===== src/rtl/ball_motion_if.sv =====
// ---------------------------------------------------------------------------
// ball_motion_if
// Velocity/direction load port of the ball kinematics engine. The cue-shot
// logic or the ball-pair collision block is the master; ball_motion is the
// slave. A load transfers when hit_valid && hit_ready.
//
//   hit_valid   master -> slave  load request
//   hit_ready   slave  -> master load accepted this cycle
//   hit_vx/vy   master -> slave  signed 5-bit speed (magnitude is taken)
//   hit_dx/dy   master -> slave  signed 2-bit direction (bit1 set = -1)
// ---------------------------------------------------------------------------
interface ball_motion_if;
    logic              hit_valid;
    logic              hit_ready;
    logic signed [4:0] hit_vx;
    logic signed [4:0] hit_vy;
    logic signed [1:0] hit_dx;
    logic signed [1:0] hit_dy;

    modport master (
        output hit_valid,
        output hit_vx,
        output hit_vy,
        output hit_dx,
        output hit_dy,
        input  hit_ready
    );

    modport slave (
        input  hit_valid,
        input  hit_vx,
        input  hit_vy,
        input  hit_dx,
        input  hit_dy,
        output hit_ready
    );
endinterface


===== src/rtl/ball_motion.sv =====
// ---------------------------------------------------------------------------
// ball_motion
// Kinematics engine for one billiard ball. Holds the ball centre, the speed
// magnitudes and the direction signs. Once per frame (frame_tick) it spends
// one STEP cycle integrating position, reflecting off the cushions and
// applying friction. New velocity/direction arrive over the hit port.
//
// Ports:
//   clk         system clock
//   rst         synchronous active-high reset
//   frame_tick  one-cycle pulse per video frame
//   hit         load port (slave side of ball_motion_if)
//   x, y        ball centre, unsigned pixels
//   vx, vy      speed magnitudes, 0..15
//   dx, dy      direction, +1 (2'b01) or -1 (2'b11)
//   moving      high while either speed is nonzero
//   wall_hit    one-cycle pulse on a cushion reflection
// ---------------------------------------------------------------------------
module ball_motion #(
    parameter int BALL_R          = 12,
    parameter int X_MIN           = 20,
    parameter int X_MAX           = 620,
    parameter int Y_MIN           = 20,
    parameter int Y_MAX           = 460,
    parameter int X_INIT          = 320,
    parameter int Y_INIT          = 240,
    parameter int FRICTION_PERIOD = 8
) (
    input  logic              clk,
    input  logic              rst,
    input  logic              frame_tick,
    ball_motion_if.slave      hit,
    output logic [9:0]        x,
    output logic [9:0]        y,
    output logic signed [4:0] vx,
    output logic signed [4:0] vy,
    output logic signed [1:0] dx,
    output logic signed [1:0] dy,
    output logic              moving,
    output logic              wall_hit
);

    // FSM encoding
    localparam logic [1:0] IDLE = 2'd0;
    localparam logic [1:0] MOVE = 2'd1;
    localparam logic [1:0] STEP = 2'd2;

    localparam logic [1:0] DIR_POS = 2'b01;
    localparam logic [1:0] DIR_NEG = 2'b11;

    // Friction counter sized for FRICTION_PERIOD values 0..FRICTION_PERIOD-1
    localparam int             FC_W    = (FRICTION_PERIOD > 1) ? $clog2(FRICTION_PERIOD) : 1;
    localparam logic [FC_W-1:0] FC_LAST = FC_W'(FRICTION_PERIOD - 1);

    // Cushion geometry in the 12-bit signed integration domain
    localparam logic signed [11:0] R12   = 12'(BALL_R);
    localparam logic signed [11:0] X_LO  = 12'(X_MIN);
    localparam logic signed [11:0] X_HI  = 12'(X_MAX);
    localparam logic signed [11:0] Y_LO  = 12'(Y_MIN);
    localparam logic signed [11:0] Y_HI  = 12'(Y_MAX);

    // Centre position when parked against each cushion
    localparam logic [9:0] X_PARK_LO = 10'(X_MIN + BALL_R);
    localparam logic [9:0] X_PARK_HI = 10'(X_MAX - BALL_R);
    localparam logic [9:0] Y_PARK_LO = 10'(Y_MIN + BALL_R);
    localparam logic [9:0] Y_PARK_HI = 10'(Y_MAX - BALL_R);

    typedef struct packed {
        logic [9:0] pos;
        logic [1:0] dir;
        logic       hit;
    } axis_t;

    // Magnitude of a signed 5-bit speed; -16 has no positive twin and saturates to 15.
    function automatic logic [4:0] abs_sat(input logic [4:0] v);
        logic [4:0] r;
        if (v == 5'b10000) begin
            r = 5'd15;
        end else if (v[4]) begin
            r = ~v + 5'd1;
        end else begin
            r = v;
        end
        return r;
    endfunction

    // Direction load: any value with bit1 set means -1, everything else +1.
    function automatic logic [1:0] dir_load(input logic [1:0] d);
        logic [1:0] r;
        if (d[1]) begin
            r = DIR_NEG;
        end else begin
            r = DIR_POS;
        end
        return r;
    endfunction

    // One unit of friction; a stopped axis stays stopped.
    function automatic logic [4:0] speed_dec(input logic [4:0] s);
        logic [4:0] r;
        if (s != 5'd0) begin
            r = s - 5'd1;
        end else begin
            r = s;
        end
        return r;
    endfunction

    // One axis of integration with cushion reflection. The move is done in
    // 12-bit signed so that a step past the left/top cushion goes negative
    // instead of wrapping.
    function automatic axis_t axis_step(
        input logic [9:0]        pos,
        input logic [4:0]        spd,
        input logic [1:0]        dir,
        input logic signed [11:0] lo,
        input logic signed [11:0] hi,
        input logic [9:0]        park_lo,
        input logic [9:0]        park_hi
    );
        logic signed [11:0] base;
        logic signed [11:0] delta;
        logic signed [11:0] n;
        axis_t              r;
        base  = signed'({2'b00, pos});
        delta = signed'({7'b0000000, spd});
        if (dir[1]) begin
            n = base - delta;
        end else begin
            n = base + delta;
        end
        if ((n - R12) < lo) begin
            r.pos = park_lo;
            r.dir = DIR_POS;
            r.hit = 1'b1;
        end else if ((n + R12) > hi) begin
            r.pos = park_hi;
            r.dir = DIR_NEG;
            r.hit = 1'b1;
        end else begin
            r.pos = n[9:0];
            r.dir = dir;
            r.hit = 1'b0;
        end
        return r;
    endfunction

    logic [1:0]        state_r,    state_s;
    logic [9:0]        x_r,        x_s;
    logic [9:0]        y_r,        y_s;
    logic signed [4:0] vx_r,       vx_s;
    logic signed [4:0] vy_r,       vy_s;
    logic signed [1:0] dx_r,       dx_s;
    logic signed [1:0] dy_r,       dy_s;
    logic              moving_r,   moving_s;
    logic              wall_hit_r, wall_hit_s;
    logic              pending_r,  pending_s;
    logic [FC_W-1:0]   fric_cnt_r, fric_cnt_s;

    logic              hit_ready_s;
    logic              xfer_s;
    axis_t             ax_s;
    axis_t             ay_s;

    // Loads are refused only while the integration cycle is in flight.
    assign hit_ready_s   = (state_r != STEP);
    assign hit.hit_ready = hit_ready_s;
    assign xfer_s        = hit.hit_valid && hit_ready_s;

    // Integration always uses last cycle's registered position/speed/direction.
    assign ax_s = axis_step(x_r, vx_r, dx_r, X_LO, X_HI, X_PARK_LO, X_PARK_HI);
    assign ay_s = axis_step(y_r, vy_r, dy_r, Y_LO, Y_HI, Y_PARK_LO, Y_PARK_HI);

    // Next-state logic: loads, tick scheduling, integration and friction.
    always_comb begin
        state_s    = state_r;
        x_s        = x_r;
        y_s        = y_r;
        vx_s       = vx_r;
        vy_s       = vy_r;
        dx_s       = dx_r;
        dy_s       = dy_r;
        wall_hit_s = 1'b0;
        pending_s  = pending_r;
        fric_cnt_s = fric_cnt_r;

        case (state_r)
            IDLE, MOVE: begin
                if (xfer_s) begin
                    // A load wins over a coincident tick; the tick is kept
                    // so the new velocity is integrated right away.
                    vx_s       = abs_sat(hit.hit_vx);
                    vy_s       = abs_sat(hit.hit_vy);
                    dx_s       = dir_load(hit.hit_dx);
                    dy_s       = dir_load(hit.hit_dy);
                    fric_cnt_s = '0;
                    pending_s  = pending_r | frame_tick;
                    if ((vx_s | vy_s) != 5'sd0) begin
                        state_s = MOVE;
                    end else begin
                        state_s = IDLE;
                    end
                end else if ((state_r == MOVE) && (frame_tick || pending_r)) begin
                    state_s   = STEP;
                    pending_s = 1'b0;
                end else begin
                    state_s = state_r;
                end
            end
            STEP: begin
                x_s        = ax_s.pos;
                dx_s       = ax_s.dir;
                y_s        = ay_s.pos;
                dy_s       = ay_s.dir;
                wall_hit_s = ax_s.hit | ay_s.hit;
                // Friction decides on the pre-decrement speeds.
                if (fric_cnt_r == FC_LAST) begin
                    fric_cnt_s = '0;
                    vx_s       = speed_dec(vx_r);
                    vy_s       = speed_dec(vy_r);
                end else begin
                    fric_cnt_s = fric_cnt_r + FC_W'(1);
                end
                pending_s = pending_r | frame_tick;
                if ((vx_s | vy_s) == 5'sd0) begin
                    state_s = IDLE;
                end else begin
                    state_s = MOVE;
                end
            end
            default: begin
                state_s = IDLE;
            end
        endcase

        moving_s = ((vx_s | vy_s) != 5'sd0);
    end

    // State and output registers with synchronous reset.
    always_ff @(posedge clk) begin
        if (rst) begin
            state_r    <= IDLE;
            x_r        <= 10'(X_INIT);
            y_r        <= 10'(Y_INIT);
            vx_r       <= 5'sd0;
            vy_r       <= 5'sd0;
            dx_r       <= DIR_POS;
            dy_r       <= DIR_POS;
            moving_r   <= 1'b0;
            wall_hit_r <= 1'b0;
            pending_r  <= 1'b0;
            fric_cnt_r <= '0;
        end else begin
            state_r    <= state_s;
            x_r        <= x_s;
            y_r        <= y_s;
            vx_r       <= vx_s;
            vy_r       <= vy_s;
            dx_r       <= dx_s;
            dy_r       <= dy_s;
            moving_r   <= moving_s;
            wall_hit_r <= wall_hit_s;
            pending_r  <= pending_s;
            fric_cnt_r <= fric_cnt_s;
        end
    end

    assign x        = x_r;
    assign y        = y_r;
    assign vx       = vx_r;
    assign vy       = vy_r;
    assign dx       = dx_r;
    assign dy       = dy_r;
    assign moving   = moving_r;
    assign wall_hit = wall_hit_r;

endmodule

===== src/flat_wrapper.sv =====
// flat-port wrapper written by rule: the top's interface ports become plain ports
module ball_motion_flat 
#(
    parameter int BALL_R          = 12,
    parameter int X_MIN           = 20,
    parameter int X_MAX           = 620,
    parameter int Y_MIN           = 20,
    parameter int Y_MAX           = 460,
    parameter int X_INIT          = 320,
    parameter int Y_INIT          = 240,
    parameter int FRICTION_PERIOD = 8
)
  (clk, rst, frame_tick, x, y, vx, vy, dx, dy, moving, wall_hit, hit_hit_valid, hit_hit_vx, hit_hit_vy, hit_hit_dx, hit_hit_dy, hit_hit_ready);
  ball_motion_if hit_i ();
  input  logic clk;
  input  logic rst;
  input  logic frame_tick;
  output logic [9:0] x;
  output logic [9:0] y;
  output logic signed [4:0] vx;
  output logic signed [4:0] vy;
  output logic signed [1:0] dx;
  output logic signed [1:0] dy;
  output logic moving;
  output logic wall_hit;
  input wire logic [$bits(hit_i.hit_valid)-1:0] hit_hit_valid;
  input wire logic [$bits(hit_i.hit_vx)-1:0] hit_hit_vx;
  input wire logic [$bits(hit_i.hit_vy)-1:0] hit_hit_vy;
  input wire logic [$bits(hit_i.hit_dx)-1:0] hit_hit_dx;
  input wire logic [$bits(hit_i.hit_dy)-1:0] hit_hit_dy;
  output wire logic [$bits(hit_i.hit_ready)-1:0] hit_hit_ready;
  assign hit_i.hit_valid = hit_hit_valid;
  assign hit_i.hit_vx = hit_hit_vx;
  assign hit_i.hit_vy = hit_hit_vy;
  assign hit_i.hit_dx = hit_hit_dx;
  assign hit_i.hit_dy = hit_hit_dy;
  assign hit_hit_ready = hit_i.hit_ready;
  ball_motion #(.BALL_R(BALL_R), .X_MIN(X_MIN), .X_MAX(X_MAX), .Y_MIN(Y_MIN), .Y_MAX(Y_MAX), .X_INIT(X_INIT), .Y_INIT(Y_INIT), .FRICTION_PERIOD(FRICTION_PERIOD)) u_core (.clk(clk), .rst(rst), .frame_tick(frame_tick), .hit(hit_i), .x(x), .y(y), .vx(vx), .vy(vy), .dx(dx), .dy(dy), .moving(moving), .wall_hit(wall_hit));
endmodule

===== config.mk =====
export PLATFORM = asap7
export DESIGN_NAME = ball_motion_flat
export DESIGN_NICKNAME = d
export VERILOG_FILES = /design/src/rtl/ball_motion_if.sv /design/src/rtl/ball_motion.sv /design/src/flat_wrapper.sv
export SDC_FILE = /design/constraint.sdc
export NUM_CORES = 1
export LEC_CHECK = 0
export ABC_AREA = 1
export ABC_CLOCK_PERIOD_IN_PS = 661
export BUFFER_PORTS_ARGS = -buffer_cell BUFx4_ASAP7_75t_R
export CORE_MARGIN = 0.75
export CORE_UTILIZATION = 45
export CORNER = TC
export CTS_BUF_LIST = BUFx8_ASAP7_75t_R
export CTS_CLUSTER_SIZE = 14
export DETAILED_ROUTE_END_ITERATION = 6
export PLACE_DENSITY = 0.66
export SLEW_MARGIN = 20
export SYNTH_ARGS = -nofsm -noshare
export SYNTH_HDL_FRONTEND = slang
export SYNTH_SLANG_ARGS = --single-unit

===== constraint.sdc =====
# times in ps, capacitances in fF
create_clock -name clk -period 661 [get_ports clk]
set_input_delay 99.15 -clock clk [delete_from_list [all_inputs] [get_ports clk]]
set_output_delay 99.15 -clock clk [all_outputs]
set_load 2 [all_outputs]

## Word level (Yosys, flattened, before mapping)

Cells that the tools add are included.

- Register bits after elaboration: 42
- Output and inout port bits: 37
- Input bits: 18
- Logic and storage cells: 103

- Reductions and logical operators: 16
- Muxes and demuxes: 41
- Magnitude comparators: 4
- $add $sub $neg: 13
- Equality and inequality tests: 10
- Bitwise logic cells: 8

Operator list:

| operator | number |
|---|---|
| 5-bit two-way mux | 16 |
| 13-bit two-way mux | 4 |
| 12-bit by 5-bit adder with 12-bit output, second input constant | 2 |
| 12-bit by 6-bit < comparator with 1-bit output, second input constant | 2 |
| 12-bit two-way mux | 2 |
| 12-bit by 5-bit subtractor with 12-bit output, second input constant | 2 |
| 10-bit by 5-bit adder with 11-bit output | 2 |
| 10-bit by 5-bit subtractor with 11-bit output | 2 |
| 5-bit case mux with 2 select lines | 2 |
| 5-bit nonzero test | 4 |
| 5-bit bitwise OR | 3 |
| 12-bit by 10-bit greater-than comparator with 1-bit output, second input constant | 1 |
| 12-bit by 11-bit greater-than comparator with 1-bit output, second input constant | 1 |
| 2-bit two-way mux | 6 |
| 2-bit case mux with 2 select lines | 3 |
| 5-bit by 1-bit adder with 5-bit output, second input constant | 2 |
| 5-bit == test, second input constant | 2 |
| 5-bit NOT | 2 |
| 5-bit by 1-bit subtractor with 5-bit output, second input constant | 2 |
| 3-bit by 1-bit inequality test with 1-bit output, second input constant | 3 |
| 3-bit two-way mux | 2 |
| 3-bit case mux with 2 select lines | 1 |
| 3-bit AND reduction | 2 |
| 5-bit logical NOT | 1 |
| 16 further kinds | 23 |

## Longest topological paths before layout

Gate-level depths: netlist of the first run.

- Depth in word-level cells: 11
- Depth in mapped cells: 20
- Depth with buffers taken out: 20

## Worst setup path before layout of the first run

No wires, ideal clock.

- Path type: reg-to-reg
- Start: register u_core.vy_r[0] (netlist: u_core.vy[0])
- End: register u_core.dy_r[1] (netlist: u_core.dy[1])
- Clock period less this slack: 489.7 ps
- Arrival time: 468.2 ps
- Setup slack: 171.3 ps
- Cell stages (with the launch flop): 20
- Required time: 639.5 ps
- Library setup time: 21.5 ps
- Cell sequence: DFFHQNx1 -> INVx1 -> NAND2x1 -> FAx1 -> INVx1 -> MAJx2 -> MAJx2 -> FAx1 -> AND2x2 -> NAND2x1 -> NOR2x1 -> AND2x2 -> NOR2x1 -> XOR2x1 -> NAND2x1 -> OAI21x1 -> NOR2x1 -> AOI21x1 -> NAND2x1 -> AOI21x1

- Longest elaborated chain between the ends: 6

RTL lines:

| element | RTL line | source |
|---|---|---|
| from (decl) | ball_motion.sv:152 | `logic signed [4:0] vy_r, vy_s;` |
| from (signal assigned) | ball_motion.sv:258 | `vy_r <= vy_s;` |
| 10-bit by 5-bit adder with 11-bit output / 10-bit by 5-bit subtractor with 11-bit output (equally long branches) | ball_motion.sv:130, ball_motion.sv:128 |  |
| 12-bit two-way mux * | ball_motion.sv:127 | `if (dir[1]) begin` |
| 12-bit by 5-bit adder with 12-bit output / 12-bit by 5-bit subtractor with 12-bit output (equally long branches) | ball_motion.sv:136, ball_motion.sv:132 |  |
| 12-bit by 10-bit greater-than comparator with 1-bit output / 12-bit by 6-bit < comparator with 1-bit output (equally long branches) | ball_motion.sv:136, ball_motion.sv:132 |  |
| 3-bit by 1-bit inequality test with 1-bit output (no line) / 13-bit two-way mux (equally long branches) | -- |  |
| 3-bit AND reduction (no line) / 2-bit case mux with 2 select lines (equally long branches) | -- |  |
| to (signal assigned) | ball_motion.sv:260 | `dy_r <= dy_s;` |
| to (decl) | ball_motion.sv:154 | `logic signed [1:0] dy_r, dy_s;` |

Mark *: on every way between the ends. The rest lies on a longest branch, timed or not.
A chain may end at the register's enable or synchronous reset.

## Worst setup path after layout of the first run

Ends and elaborated chain as after synthesis.

==> results summary, run 1 <==
The flow ran to the end, and the final reports show no timing, DRC or antenna violations. The largest net degree at the start of global routing is 33. For the worst setup path, the data required time is 694 ps.

The deepest level of the CTS H-tree is 2. In the global route stage, overall resource usage came out at 8.27%. The final-stage net count is 564. The clock latency at the later pin of the worst-skew pair is 48 ps. The mean instance size in the synthesized netlist came out at 0.113 um2.

The horizontal die dimension came out at 12.8 um. The number of nets with antenna violations after routing is 0. The die span in y came out at 12.8 um. The final number of hold-violating endpoints came to 0. The largest fanout on the critical path came out at 9. Among all stages on the critical path, the largest delay is contributed by DFFHQNx1_ASAP7_75t_R.

The detailed-route vias per instance came out at 6.83. The number of antenna cells inserted is 0. The initial utilization of the core area, before any placement, comes to 46.1%.

The count of yosys warnings during synthesis came out at 1. Once detailed placement completed, the half-perimeter wirelength came to 873 um. The CTS sink count is 41.

Clock-pin slew was measured on the worst setup and hold paths at 17 ps. The routed wire length is 1080 um. Summed over all layers, the global routing overflow is 0. Max-cap violations in this run came to 0. The initial detailed-routing violation count came out at 77. By area, the combinational part of the netlist is dominated by simple AND/OR/NAND/NOR gates.

The number of buffers and inverters on the critical path is 2. The measured slew at the worst slew-check pin came out at 167 ps. The post-synthesis net count is 529. The power density of the placed cells is 2970 nW/um2. The critical path startpoint category is a flop.

The residual DRC count came out at 0. For this design, the CTS-stage hold fixing added 0 buffers. In this run the deepest clock path goes through 2 buffers. The leakage power of the design came out at 61.2 nW. The number of port buffers is 51. In this run the count of I/O pins placed on the die edge is 55. The number of iterations in the first detailed-routing pass is 4. The synthesized-area fraction occupied by ao, oa, aoi and oai cells is 29.3%. Dividing the detail-routed wire length by the instance count gives 1.73 um. Measured against its own limit, the worst slew margin works out to 47.8%. Clock tree synthesis inserted a total of 5 buffers. The simple logic cell fraction of the synthesized area is 31.0%. VDD sags by at most 1.36 mV. The ratio of final minimum period to clock period is 78.6%. The library cell used most frequently in the layout, excluding fill and tap cells, is INVx1_ASAP7_75t_R.

After floorplanning, the core was sized to cover 124 um2. The die area came out at 164 um2. The path class of the tightest hold or removal check is reg2reg. The final period demand of the worst path is 519 ps. Grouping stages by cell kind, the critical path spends the most delay in simple AND/OR/NAND/NOR gates.

Setup repair after global routing left no endpoint under its margin. The number of global-route vias before repair came out at 4,083. Summed over all failing endpoints, the final setup total negative slack is 0 ps. The number of setup buffers added after CTS came out at 0. At the end of routability-driven placement, the weighted congestion stood at 0.558. The worst clock skew is 2.60 ps. The critical path in this run is classified as reg2reg. The number of slew-limit violations in the final report came to 0. The count of endpoints failing setup in the final report came out at 0. The post-cts repair resize count is 0. The number of library cell types mapped by synthesis came out at 43. The xor-xnor portion of the synthesized cell area is 5.36%. The adder and majority cell fraction of the synthesized area came out at 2.92%. The sequential cell area fraction in the yosys report is 20.8%. The layout-stage area growth over the synthesis result is 11.3%. Setup slack closes at 142 ps. The library cells used most frequently in the layout, excluding fill and tap cells, are 61 x INVx1_ASAP7_75t_R, 57 x NOR2x1_ASAP7_75t_R, 51 x BUFx4_ASAP7_75t_R. In this run, synthesis produced a sequential element count of 41. Counting stages on the worst path, the most repeated cell is NAND2x1_ASAP7_75t_R. The standard-cell row count came out at 41.

The global-route wire length before repair is 1830 um. The number of vias in the routed layout is 4,259. The count of filler cells inserted in the layout is 669. The placement-stage worst setup slack came out at 142 ps. The clock tree from TritonCTS is done. The signal on the critical path passes through INVx1 -> NAND2x1 -> FAx1 -> INVx1 -> MAJx2 -> MAJx2 -> FAx1 -> AND2x2 -> NAND2x1 -> NOR2x1 -> AND2x2 -> NOR2x1 -> XOR2x1 -> NAND2x1 -> OAI21x1 -> NOR2x1 -> AOI21x1 -> NAND2x1 -> AOI21x1.

The clock tree root buffer cell is BUFx8_ASAP7_75t_R. The synthesized netlist occupies a cell area of 57.4 um2. The share of the core filled with cells in the final layout is 51.3%. The arrival time reported for the critical path endpoint came out at 553 ps.

The upper clock frequency limit is 1.93 GHz. The critical path's largest stage delay is 60 ps. The worst setup path is captured at a flop. The fraction of final layout cells sized beyond drive strength 1 is 29.2%. The number of standard cells after synthesis is 506.
final cells by class:
class                   count  area, um2  share of cell area [%]
multi-input cells         363       39.3                    61.6
tie cells                   1     0.0437                  0.0685
well taps                  82       2.39                    3.75
flip-flops and latches     41       12.0                    18.7
clock buffers               5      0.875                    1.37
inverters                  76       3.67                    5.76
clock inverters             3      0.204                   0.320
repair buffers             53       5.38                    8.43
cell families after synthesis:
kind of cell,count (synthesis)
and+or+nand+nor,184
AOI/OAI and AO/OA,150
buffers and inverters,101
DFF,41
xor gates and xnor gates,19
adders and majority gates,10
other,1
worst min-delay path: stages, from the launching register on:
cell and delay, ps:
DFFHQNx1_ASAP7_75t_R 49, INVx1_ASAP7_75t_R 10, OR3x1_ASAP7_75t_R 28
where the power goes:
group	internal, mW	switching, mW	total, mW
clock	0.0274	0.0264	0.0538
combinational	0.0247	0.0290	0.0537
sequential	0.0763	0.00548	0.0818
routing by layer:
layer	vias to the layer above	track usage [%]	wire length, um
M7	-	0	0
M6	0	0	0
M5	0	1.63	22
M4	37	1.59	71
M3	185	17.6	546
M2	2318	19.1	440
M1	1719	-	-
cell usage after synthesis, drive strengths merged:
master	n	area [um2]
OAI21	27	3.15
AOI211	2	0.350
OR4	6	0.612
OA21	15	1.53
NAND2	49	4.52
FA	5	1.02
AND3	12	1.05
AOI22	4	0.583
DFFHQN	41	12.0
AOI221	4	0.816
NAND3	9	1.44
XNOR2	5	0.802
NOR2	59	5.28
AO221	3	0.437
AOI21	35	4.08
AND2	27	2.36
INV	76	3.67
AND5	1	0.117
AO32	3	0.350
AO21	46	4.02
AND4	2	0.204
XOR2	14	2.27
NOR3	5	0.933
OR2	5	0.437
OR3	8	0.700
OA211	5	0.583
OAI22	5	0.729
OA22	1	0.146
MAJ	5	0.656
OR5	1	0.117
BUF	25	2.39
TIELO	1	0.0437
sequential cells by signal, summed over array words and instances (netlist names):
register           flops
u_core.dx              2
u_core.dy              2
u_core.fric_cnt_r      3
u_core.moving          1
u_core.pending_r       1
u_core.state_r         2
u_core.vx              5
u_core.vy              5
u_core.wall_hit        1
u_core.x              10
u_core.y               9
path summary, 6_finish.rpt:
check | slack, ps | end | cells past startpoint | from
worst max register to register | 142 | u_core.dy[1] | 19 | u_core.vy[0]
worst max-delay path | 142 | u_core.dy[1] | 19 | u_core.vy[0]
worst min register to register | 73 | u_core.dx[0] | 2 | u_core.dx[0]
worst min-delay path | 73 | u_core.dx[0] | 2 | u_core.dx[0]
metrics by stage:
stage               cells  hold slack, ps  cell area (um2)  total power, mW
floorplan             506            75.2             57.4            0.130
global placement      616            73.1             62.8            0.138
detailed placement    616            73.3             62.8            0.138
CTS                   624            73.5             63.8            0.191
global route          624            77.0             63.8            0.195
finish                624            72.8             63.8            0.189
Power figures use the tool's default switching activity.
==> run 2, diff against run 1 <==
- ABC_CLOCK_PERIOD_IN_PS: 661 -> 450
- PLACE_DENSITY: 0.66 -> 0.69
- clock period: 661 -> 450 ps (I/O delays scaled with it)
==> run 2 against run 1 <==
The flow now finishes with violations (negative setup slack). Non-clock buffer count grew 38. First-iteration DRC count rose by 38%. Fmax rose by 12%. Hold slack got worse by 12 ps. Largest cell class unchanged. Largest power group unchanged. Highest routed layer unchanged.
==> results summary, run 2 (same netlist as run 1, synthesis figures left out) <==
The run finished, with violations left. The final reports fail on negative setup slack. The number of nets with antenna violations after routing came to 0 (unchanged). The relative contribution of the clock network to total power is 28.8% (+0.4 points). The clock-pin slew on the worst setup and hold paths came out at 17 ps (about the same).

The peak supply drop is 2.54 mV (+87%). The clock tree root buffer cell is BUFx8_ASAP7_75t_R. The final period demand of the worst path came out at 463 ps (-56.7 ps). The layout-stage area growth over the synthesis result came out at 17.4%. The critical path ends at u_core.dy[1]. The number of vias in the routed layout is 4,446 (+4.4%). The horizontal die dimension is 12.8 um (unchanged). The worst flop-to-flop path startpoint is u_core.y[0].

The residual DRC count was 0 (unchanged). The largest fanout on the critical path is 4 (-5). The critical path startpoint category is a flop. The power density of the placed cells came out at 4240 nW/um2 (+43%). The number of top-level pins came to 55 (unchanged). The worst-case register-to-register setup slack is -13 ps (-154 ps). The worst clock skew is 3.46 ps (+0.866 ps).

The overall global routing resource usage is 8.67% (+0.40 points). The deepest level of the CTS H-tree is 2 (unchanged). The number of iterations in the first detailed-routing pass came to 4 (unchanged).

The initial detailed-routing violation count was 106 (+38%). The routed wire length was 1120 um (+3.8%). Setup repair after global routing could not meet its margin everywhere. In this run the worst hold path is classified as in2reg. The post-layout instance area is 67.4 um2 (+5.6%). The detailed-route vias per instance came out at 6.72 (-1.6%). The sum of overflow across all layers after global routing is 0 (unchanged). The design internal power is 0.193 mW (+50%). The max-capacitance violation count is 0 (unchanged).

The number of port buffers is 51 (unchanged). The setup path with the least slack is of type reg2reg. The sum of net half-perimeters after detailed placement came to 908 um (+4.0%). The slack of the critical path is -12.7 ps (-154 ps). The flip-flop count of the largest register, all copies and words added came out at 10 (unchanged).

The depth of the most critical reg-to-reg path came out at 19 (unchanged). The upper clock frequency limit is 2.16 GHz (+12%). The worst setup path is captured at a flop. The final number of hold-violating endpoints came out at 0 (unchanged). The maximum count of clock buffers along a single path came out at 2 (unchanged).

The measured slew at the worst slew-check pin is 111 ps (-55.8 ps). The switching share of power came out at 32.5% (+0.32 points). The leakage power of the design came out at 68.6 nW (+12%). The share of total power in sequential cells came out at 40.6% (-2.6 points).

The instance area after placement is 65.8 um2 (+4.9%). The global-route wire length before repair was 1900 um (+4.2%). The CTS sink count came out at 41 (unchanged).

The initial core utilization came out at 46.1% (unchanged). The combinational share of power is 30.6% (+2.2 points). The wire length the detailed router placed on M2 is 438 um (-0.45%). The highest metal layer carrying signal wires in the routed design is M5. The number of buffers created by CTS was 5 (unchanged). The worst register-to-register path ends at u_core.dy[1]. The number of global-route vias before repair is 4,292 (+5.1%). The arrival time reported for the critical path endpoint is 496 ps (-56 ps). The ratio of final minimum period to clock period is 103% (+24 points). The final weighted congestion in routability-driven placement is 0.549 (-1.5%). Leaving out fill and tap cells, the most frequent cell in the layout is INVx1_ASAP7_75t_R.

The number of antenna cells inserted came to 0 (unchanged). The clock latency at the later pin of the worst-skew pair is 50 ps (about the same). The amount of wire on M4 after detailed routing is 81 um (+14%).

The die span in y came to 12.8 um (unchanged). The standard-cell row count is 41 (unchanged). The area of the core region is 124 um2 (unchanged).

The net load switching power came out at 0.0928 mW (+52%). The launching instance or port of the critical path is u_core.y[0]. The number of slew-limit violations in the final report is 0 (unchanged).

The count of endpoints failing setup in the final report came to 9 (+9). The final-stage net count came out at 602 (+6.7%). The worst relative slew slack came to 65.2% (+17 points). The routed length on M3 came out at 580 um (+6.2%). TritonCTS built the clock tree.

In the layout the commonest cells are 59 x INVx1_ASAP7_75t_R, 57 x NOR2x1_ASAP7_75t_R, 51 x BUFx4_ASAP7_75t_R. The die area is 164 um2 (unchanged). The final hold slack was 60.4 ps (-12.5 ps). The fraction of final layout cells sized beyond drive strength 1 is 34.7% (+5.5 points).

The largest net degree at the start of global routing came out at 33 (unchanged). The routed wirelength normalized by instance count came out at 1.69 um (-2.2%). The worst endpoint required time is 484 ps (-210 ps).
-- run 2: area by class of cell --
cell class,instances,area (um2)
Clock buffer,5,0.875
Clock inverter,3,0.262
Fill cell,686,57.0
Inverter,76,3.70
Multi-Input combinational cell,363,39.4
Sequential cell,41,12.0
Tap cell,82,2.39
Tie cell,1,0.0437
Timing Repair Buffer,91,8.70
-- run 2: worst max-delay path, stage by stage (launching register included) --
cell	delay, ps
DFFHQNx1_ASAP7_75t_R	57
INVx2_ASAP7_75t_R	17
NAND2x2_ASAP7_75t_R	11
FAx1_ASAP7_75t_R	26
INVx1_ASAP7_75t_R	14
MAJx2_ASAP7_75t_R	29
MAJx2_ASAP7_75t_R	28
FAx1_ASAP7_75t_R	25
AND2x2_ASAP7_75t_R	31
NAND2x2_ASAP7_75t_R	11
NOR2x1_ASAP7_75t_R	13
AND2x2_ASAP7_75t_R	23
NOR2x1_ASAP7_75t_R	14
XOR2x1_ASAP7_75t_R	29
BUFx3_ASAP7_75t_R	24
OAI21x1_ASAP7_75t_R	24
NOR2x1_ASAP7_75t_R	24
AOI21x1_ASAP7_75t_R	20
NAND2x1_ASAP7_75t_R	14
AOI21x1_ASAP7_75t_R	12
-- run 2: what timing repair did --
| action | CTS | global route |
|---|---|---|
| setup endpoints to repair | 8 | 10 |
| hold buffers | 0 | 0 |
| setup buffers | 2 | 2 |
| pin swaps | 6 | 7 |
| resized for setup | 0 | 2 |
-- run 2: worst min path at each step --
stage,slack [ps],cells past startpoint,end,start
2_1_floorplan,75,1,u_core.fric_cnt_r[0],u_core.fric_cnt_r[0]
3_3_place_gp,73,2,u_core.dy[0],u_core.dy[0]
3_5_place_dp,74,2,u_core.dy[0],u_core.dy[0]
4_1_cts,60,3,u_core.state_r[1],hit_hit_valid
5_1_grt,62,3,u_core.state_r[1],hit_hit_valid
6_report,60,3,u_core.state_r[1],hit_hit_valid
-- run 2: through the flow --
| stage | util (%) | power, mW | setup WS, ps | cells | setup TNS [ps] |
|---|---|---|---|---|---|
| detailed placement | 52.9 | 0.207 | -10.7 | 650 | -28.2 |
| floorplan | - | 0.190 | -22.9 | 506 | -122 |
| CTS | 54.0 | 0.288 | -12.4 | 660 | -45.5 |
| global placement | 52.9 | 0.207 | -9.42 | 650 | -21.7 |
| global route | 54.2 | 0.295 | -32.6 | 662 | -225 |
| finish | 54.2 | 0.286 | -12.7 | 662 | -57.4 |
-- run 2: power groups by stage --
stage / Clock, mW / Sequential [mW] / Combinational [mW]
5_1_grt: 0.0865 / 0.116 / 0.0920
2_1_floorplan: 0 / 0.119 / 0.0714
4_1_cts: 0.0841 / 0.116 / 0.0877
3_3_place_gp: 0 / 0.120 / 0.0867
3_5_place_dp: 0 / 0.120 / 0.0874
6_report: 0.0822 / 0.116 / 0.0875
-- run 2: routing by layer --
layer | global-route usage [%] | vias to the layer above
M3 | 19.0 | 202
M7 | 0 | -
M5 | 1.45 | 0
M2 | 19.5 | 2418
M6 | 0 | 0
M4 | 1.68 | 33
M1 | - | 1793
==> run 3, diff against run 2 <==
- SKIP_LAST_GASP: unset -> 1
==> run 3 against run 2 <==
The run still ends with negative setup slack unresolved. Design area unchanged. Wire length unchanged. Fmax about the same. Total power about the same. Critical path depth unchanged. Cell count unchanged.
==> results summary, run 3 (same netlist as run 1, synthesis figures left out) <==
The critical path startpoint category is a flop. The slack of the critical path is -12.7 ps (+0.0139 ps). The amount of wire on M4 after detailed routing is 81 um (unchanged).

The measured slew at the worst slew-check pin came out at 111 ps (unchanged). The count of endpoints failing setup in the final report is 9 (unchanged). The root buffer cell chosen for the clock tree is BUFx8_ASAP7_75t_R.

The residual DRC count came to 0 (unchanged). The final period demand of the worst path was 463 ps (-0.0139 ps). The clock latency at the later pin of the worst-skew pair was 50 ps (about the same). The switching share of power came out at 32.5% (about the same). The largest net degree at the start of global routing was 33 (unchanged).

The routed wire length is 1120 um (unchanged). The setup total negative slack came out at -58.5 ps (-1.06 ps). The number of top-level pins is 55 (unchanged).

The initial core utilization came to 46.1% (unchanged). The number of slew-limit violations in the final report came out at 0 (unchanged). The sum of net half-perimeters after detailed placement came out at 908 um (unchanged). The tightest min-delay check is of the in2reg type.

The leakage power of the design is 68.6 nW (unchanged). The maximum count of clock buffers along a single path is 2 (unchanged). The detailed-route vias per instance came out at 6.72 (about the same). The max-capacitance violation count is 0 (unchanged). The routed wirelength normalized by instance count is 1.69 um (unchanged). The most used cell along the critical path is NOR2x1_ASAP7_75t_R. The deepest level of the CTS H-tree came out at 2 (unchanged). The arrival time reported for the critical path endpoint came out at 496 ps (about the same). The number of global-route vias before repair was 4,292 (unchanged). The worst setup path is of the reg2reg kind. The number of antenna cells inserted came out at 0 (unchanged). The share of the core filled with cells in the final layout is 54.2% (unchanged). The library cells used most frequently in the layout, excluding fill and tap cells, are 59 x INVx1_ASAP7_75t_R, 57 x NOR2x1_ASAP7_75t_R, 51 x BUFx4_ASAP7_75t_R. The CTS sink count is 41 (unchanged). The power density of the placed cells came out at 4240 nW/um2 (about the same). The fraction of final layout cells sized beyond drive strength 1 was 34.7% (unchanged). The sum of overflow across all layers after global routing came out at 0 (unchanged). The net load switching power came to 0.0928 mW (about the same). The number of hold buffers added after cts is 0 (unchanged). The critical path's largest stage delay came out at 57 ps (about the same). The wire length the detailed router placed on M2 is 438 um (unchanged). The largest individual stage delay along the critical path comes from the cell DFFHQNx1_ASAP7_75t_R. The worst relative slew slack came out at 65.2% (unchanged). The number of nets with antenna violations after routing came out at 0 (unchanged). The layout-stage area growth over the synthesis result is 17.4% (unchanged).

The design internal power is 0.193 mW (about the same). The worst setup path is captured at a flop. The flip-flop count of the largest register, all copies and words added is 10 (unchanged). The worst clock skew is 3.46 ps (unchanged). The clock-pin slew on the worst setup and hold paths is 17 ps (about the same). The die span in y was 12.8 um (unchanged). The clock tree from TritonCTS is done. The horizontal die dimension came out at 12.8 um (unchanged). The peak supply drop came out at 2.54 mV (about the same). The final weighted congestion in routability-driven placement came out at 0.549 (unchanged). The critical path goes through INVx2 -> NAND2x2 -> FAx1 -> INVx1 -> MAJx2 -> MAJx2 -> FAx1 -> AND2x2 -> NAND2x2 -> NOR2x1 -> AND2x2 -> NOR2x1 -> XOR2x1 -> BUFx3 -> OAI21x1 -> NOR2x1 -> AOI21x1 -> NAND2x1 -> AOI21x1. The routed length on M3 is 580 um (unchanged).

The standard-cell row count came out at 41 (unchanged). The area of the core region came out at 124 um2 (unchanged). Setup repair after global routing could not meet its margin everywhere. The combinational share of power was 30.6% (about the same).

The number of port buffers is 51 (unchanged). The global-route wire length before repair came out at 1900 um (unchanged). The share of total power in sequential cells came out at 40.6% (about the same). The count of filler cells inserted in the layout came to 686 (unchanged). The die area came out at 164 um2 (unchanged). The final number of hold-violating endpoints is 0 (unchanged). The relative contribution of the clock network to total power is 28.8% (about the same). The worst endpoint required time came out at 484 ps (about the same). The number of buffers created by CTS is 5 (unchanged). The ratio of final minimum period to clock period is 103% (about the same). The overall global routing resource usage came out at 8.67% (unchanged). The final-stage net count is 602 (unchanged). The final reports fail on negative setup slack. The number of vias in the routed layout came out at 4,447 (+0.022%).

The most common cell after layout, fill and taps aside is INVx1_ASAP7_75t_R. The number of iterations in the first detailed-routing pass is 4 (unchanged). The flow ran to the end, but the final reports show violations. The initial detailed-routing violation count came out at 106 (unchanged). The largest fanout on the critical path was 4 (unchanged). The upper clock frequency limit is 2.16 GHz (about the same).
## run 3: worst max-delay path, delay by kind of cell, from the launching register on
| kind | cells | cell delay [ps] |
|---|---|---|
| flops | 1 | 57 |
| compound gates | 3 | 56 |
| simple gates | 8 | 141 |
| xor+xnor | 1 | 29 |
| fa+ha+maj | 4 | 108 |
| buf+inv | 3 | 54 |
## run 3: per-layer routing
layer | up-vias | global-route usage (%) | share of wire (%)
M5 | 0 | 1.45 | 1.8
M6 | 0 | 0 | 0
M4 | 33 | 1.68 | 7.2
M7 | - | 0 | 0
M1 | 1793 | - | -
M3 | 202 | 19.0 | 52
M2 | 2419 | 19.5 | 39
## run 3: repair_timing
item                                    in CTS  in global routing
endpoints found under the setup margin       8                 10
pin swaps                                    5                  7
gates resized for setup                      0                  2
setup buffers                                2                  2
## run 3: power groups by stage
stage	Sequential (mW)	Clock [mW]	Combinational [mW]
after floorplan	0.119	0	0.0714
after global placement	0.120	0	0.0867
after detailed placement	0.120	0	0.0874
after CTS	0.116	0.0841	0.0877
after global routing	0.116	0.0865	0.0920
final	0.116	0.0822	0.0875
## run 3: path summary, 6_finish.rpt
path                 start           endpoint  slack (ps)  cells past startpoint
min          hit_hit_valid  u_core.state_r[1]          60                      3
max reg2reg    u_core.y[0]       u_core.dy[1]         -13                     19
max            u_core.y[0]       u_core.dy[1]         -13                     19
min reg2reg   u_core.dx[0]       u_core.dx[0]          74                      2
## run 3: final cells by class
type	instances	area, um2	area share [%]
inverters	76	3.70	5.50
well taps	82	2.39	3.55
multi-input cells	363	39.4	58.5
flip-flops and latches	41	12.0	17.7
repair buffers	91	8.70	12.9
clock buffers	5	0.875	1.30
tie cells	1	0.0437	0.0649
clock inverters	3	0.262	0.390
## run 3: metrics by stage
| step | total power, mW | worst slack, ps | instance area (um2) | hold WS [ps] | std cells |
|---|---|---|---|---|---|
| finish | 0.286 | -12.7 | 67.4 | 60.4 | 662 |
| global route | 0.295 | -32.6 | 67.4 | 61.6 | 662 |
| CTS | 0.288 | -12.4 | 67.1 | 59.5 | 660 |
| detailed placement | 0.207 | -10.7 | 65.8 | 73.9 | 650 |
| global placement | 0.207 | -9.42 | 65.8 | 72.8 | 650 |
| floorplan | 0.190 | -22.9 | 57.5 | 75.2 | 506 |
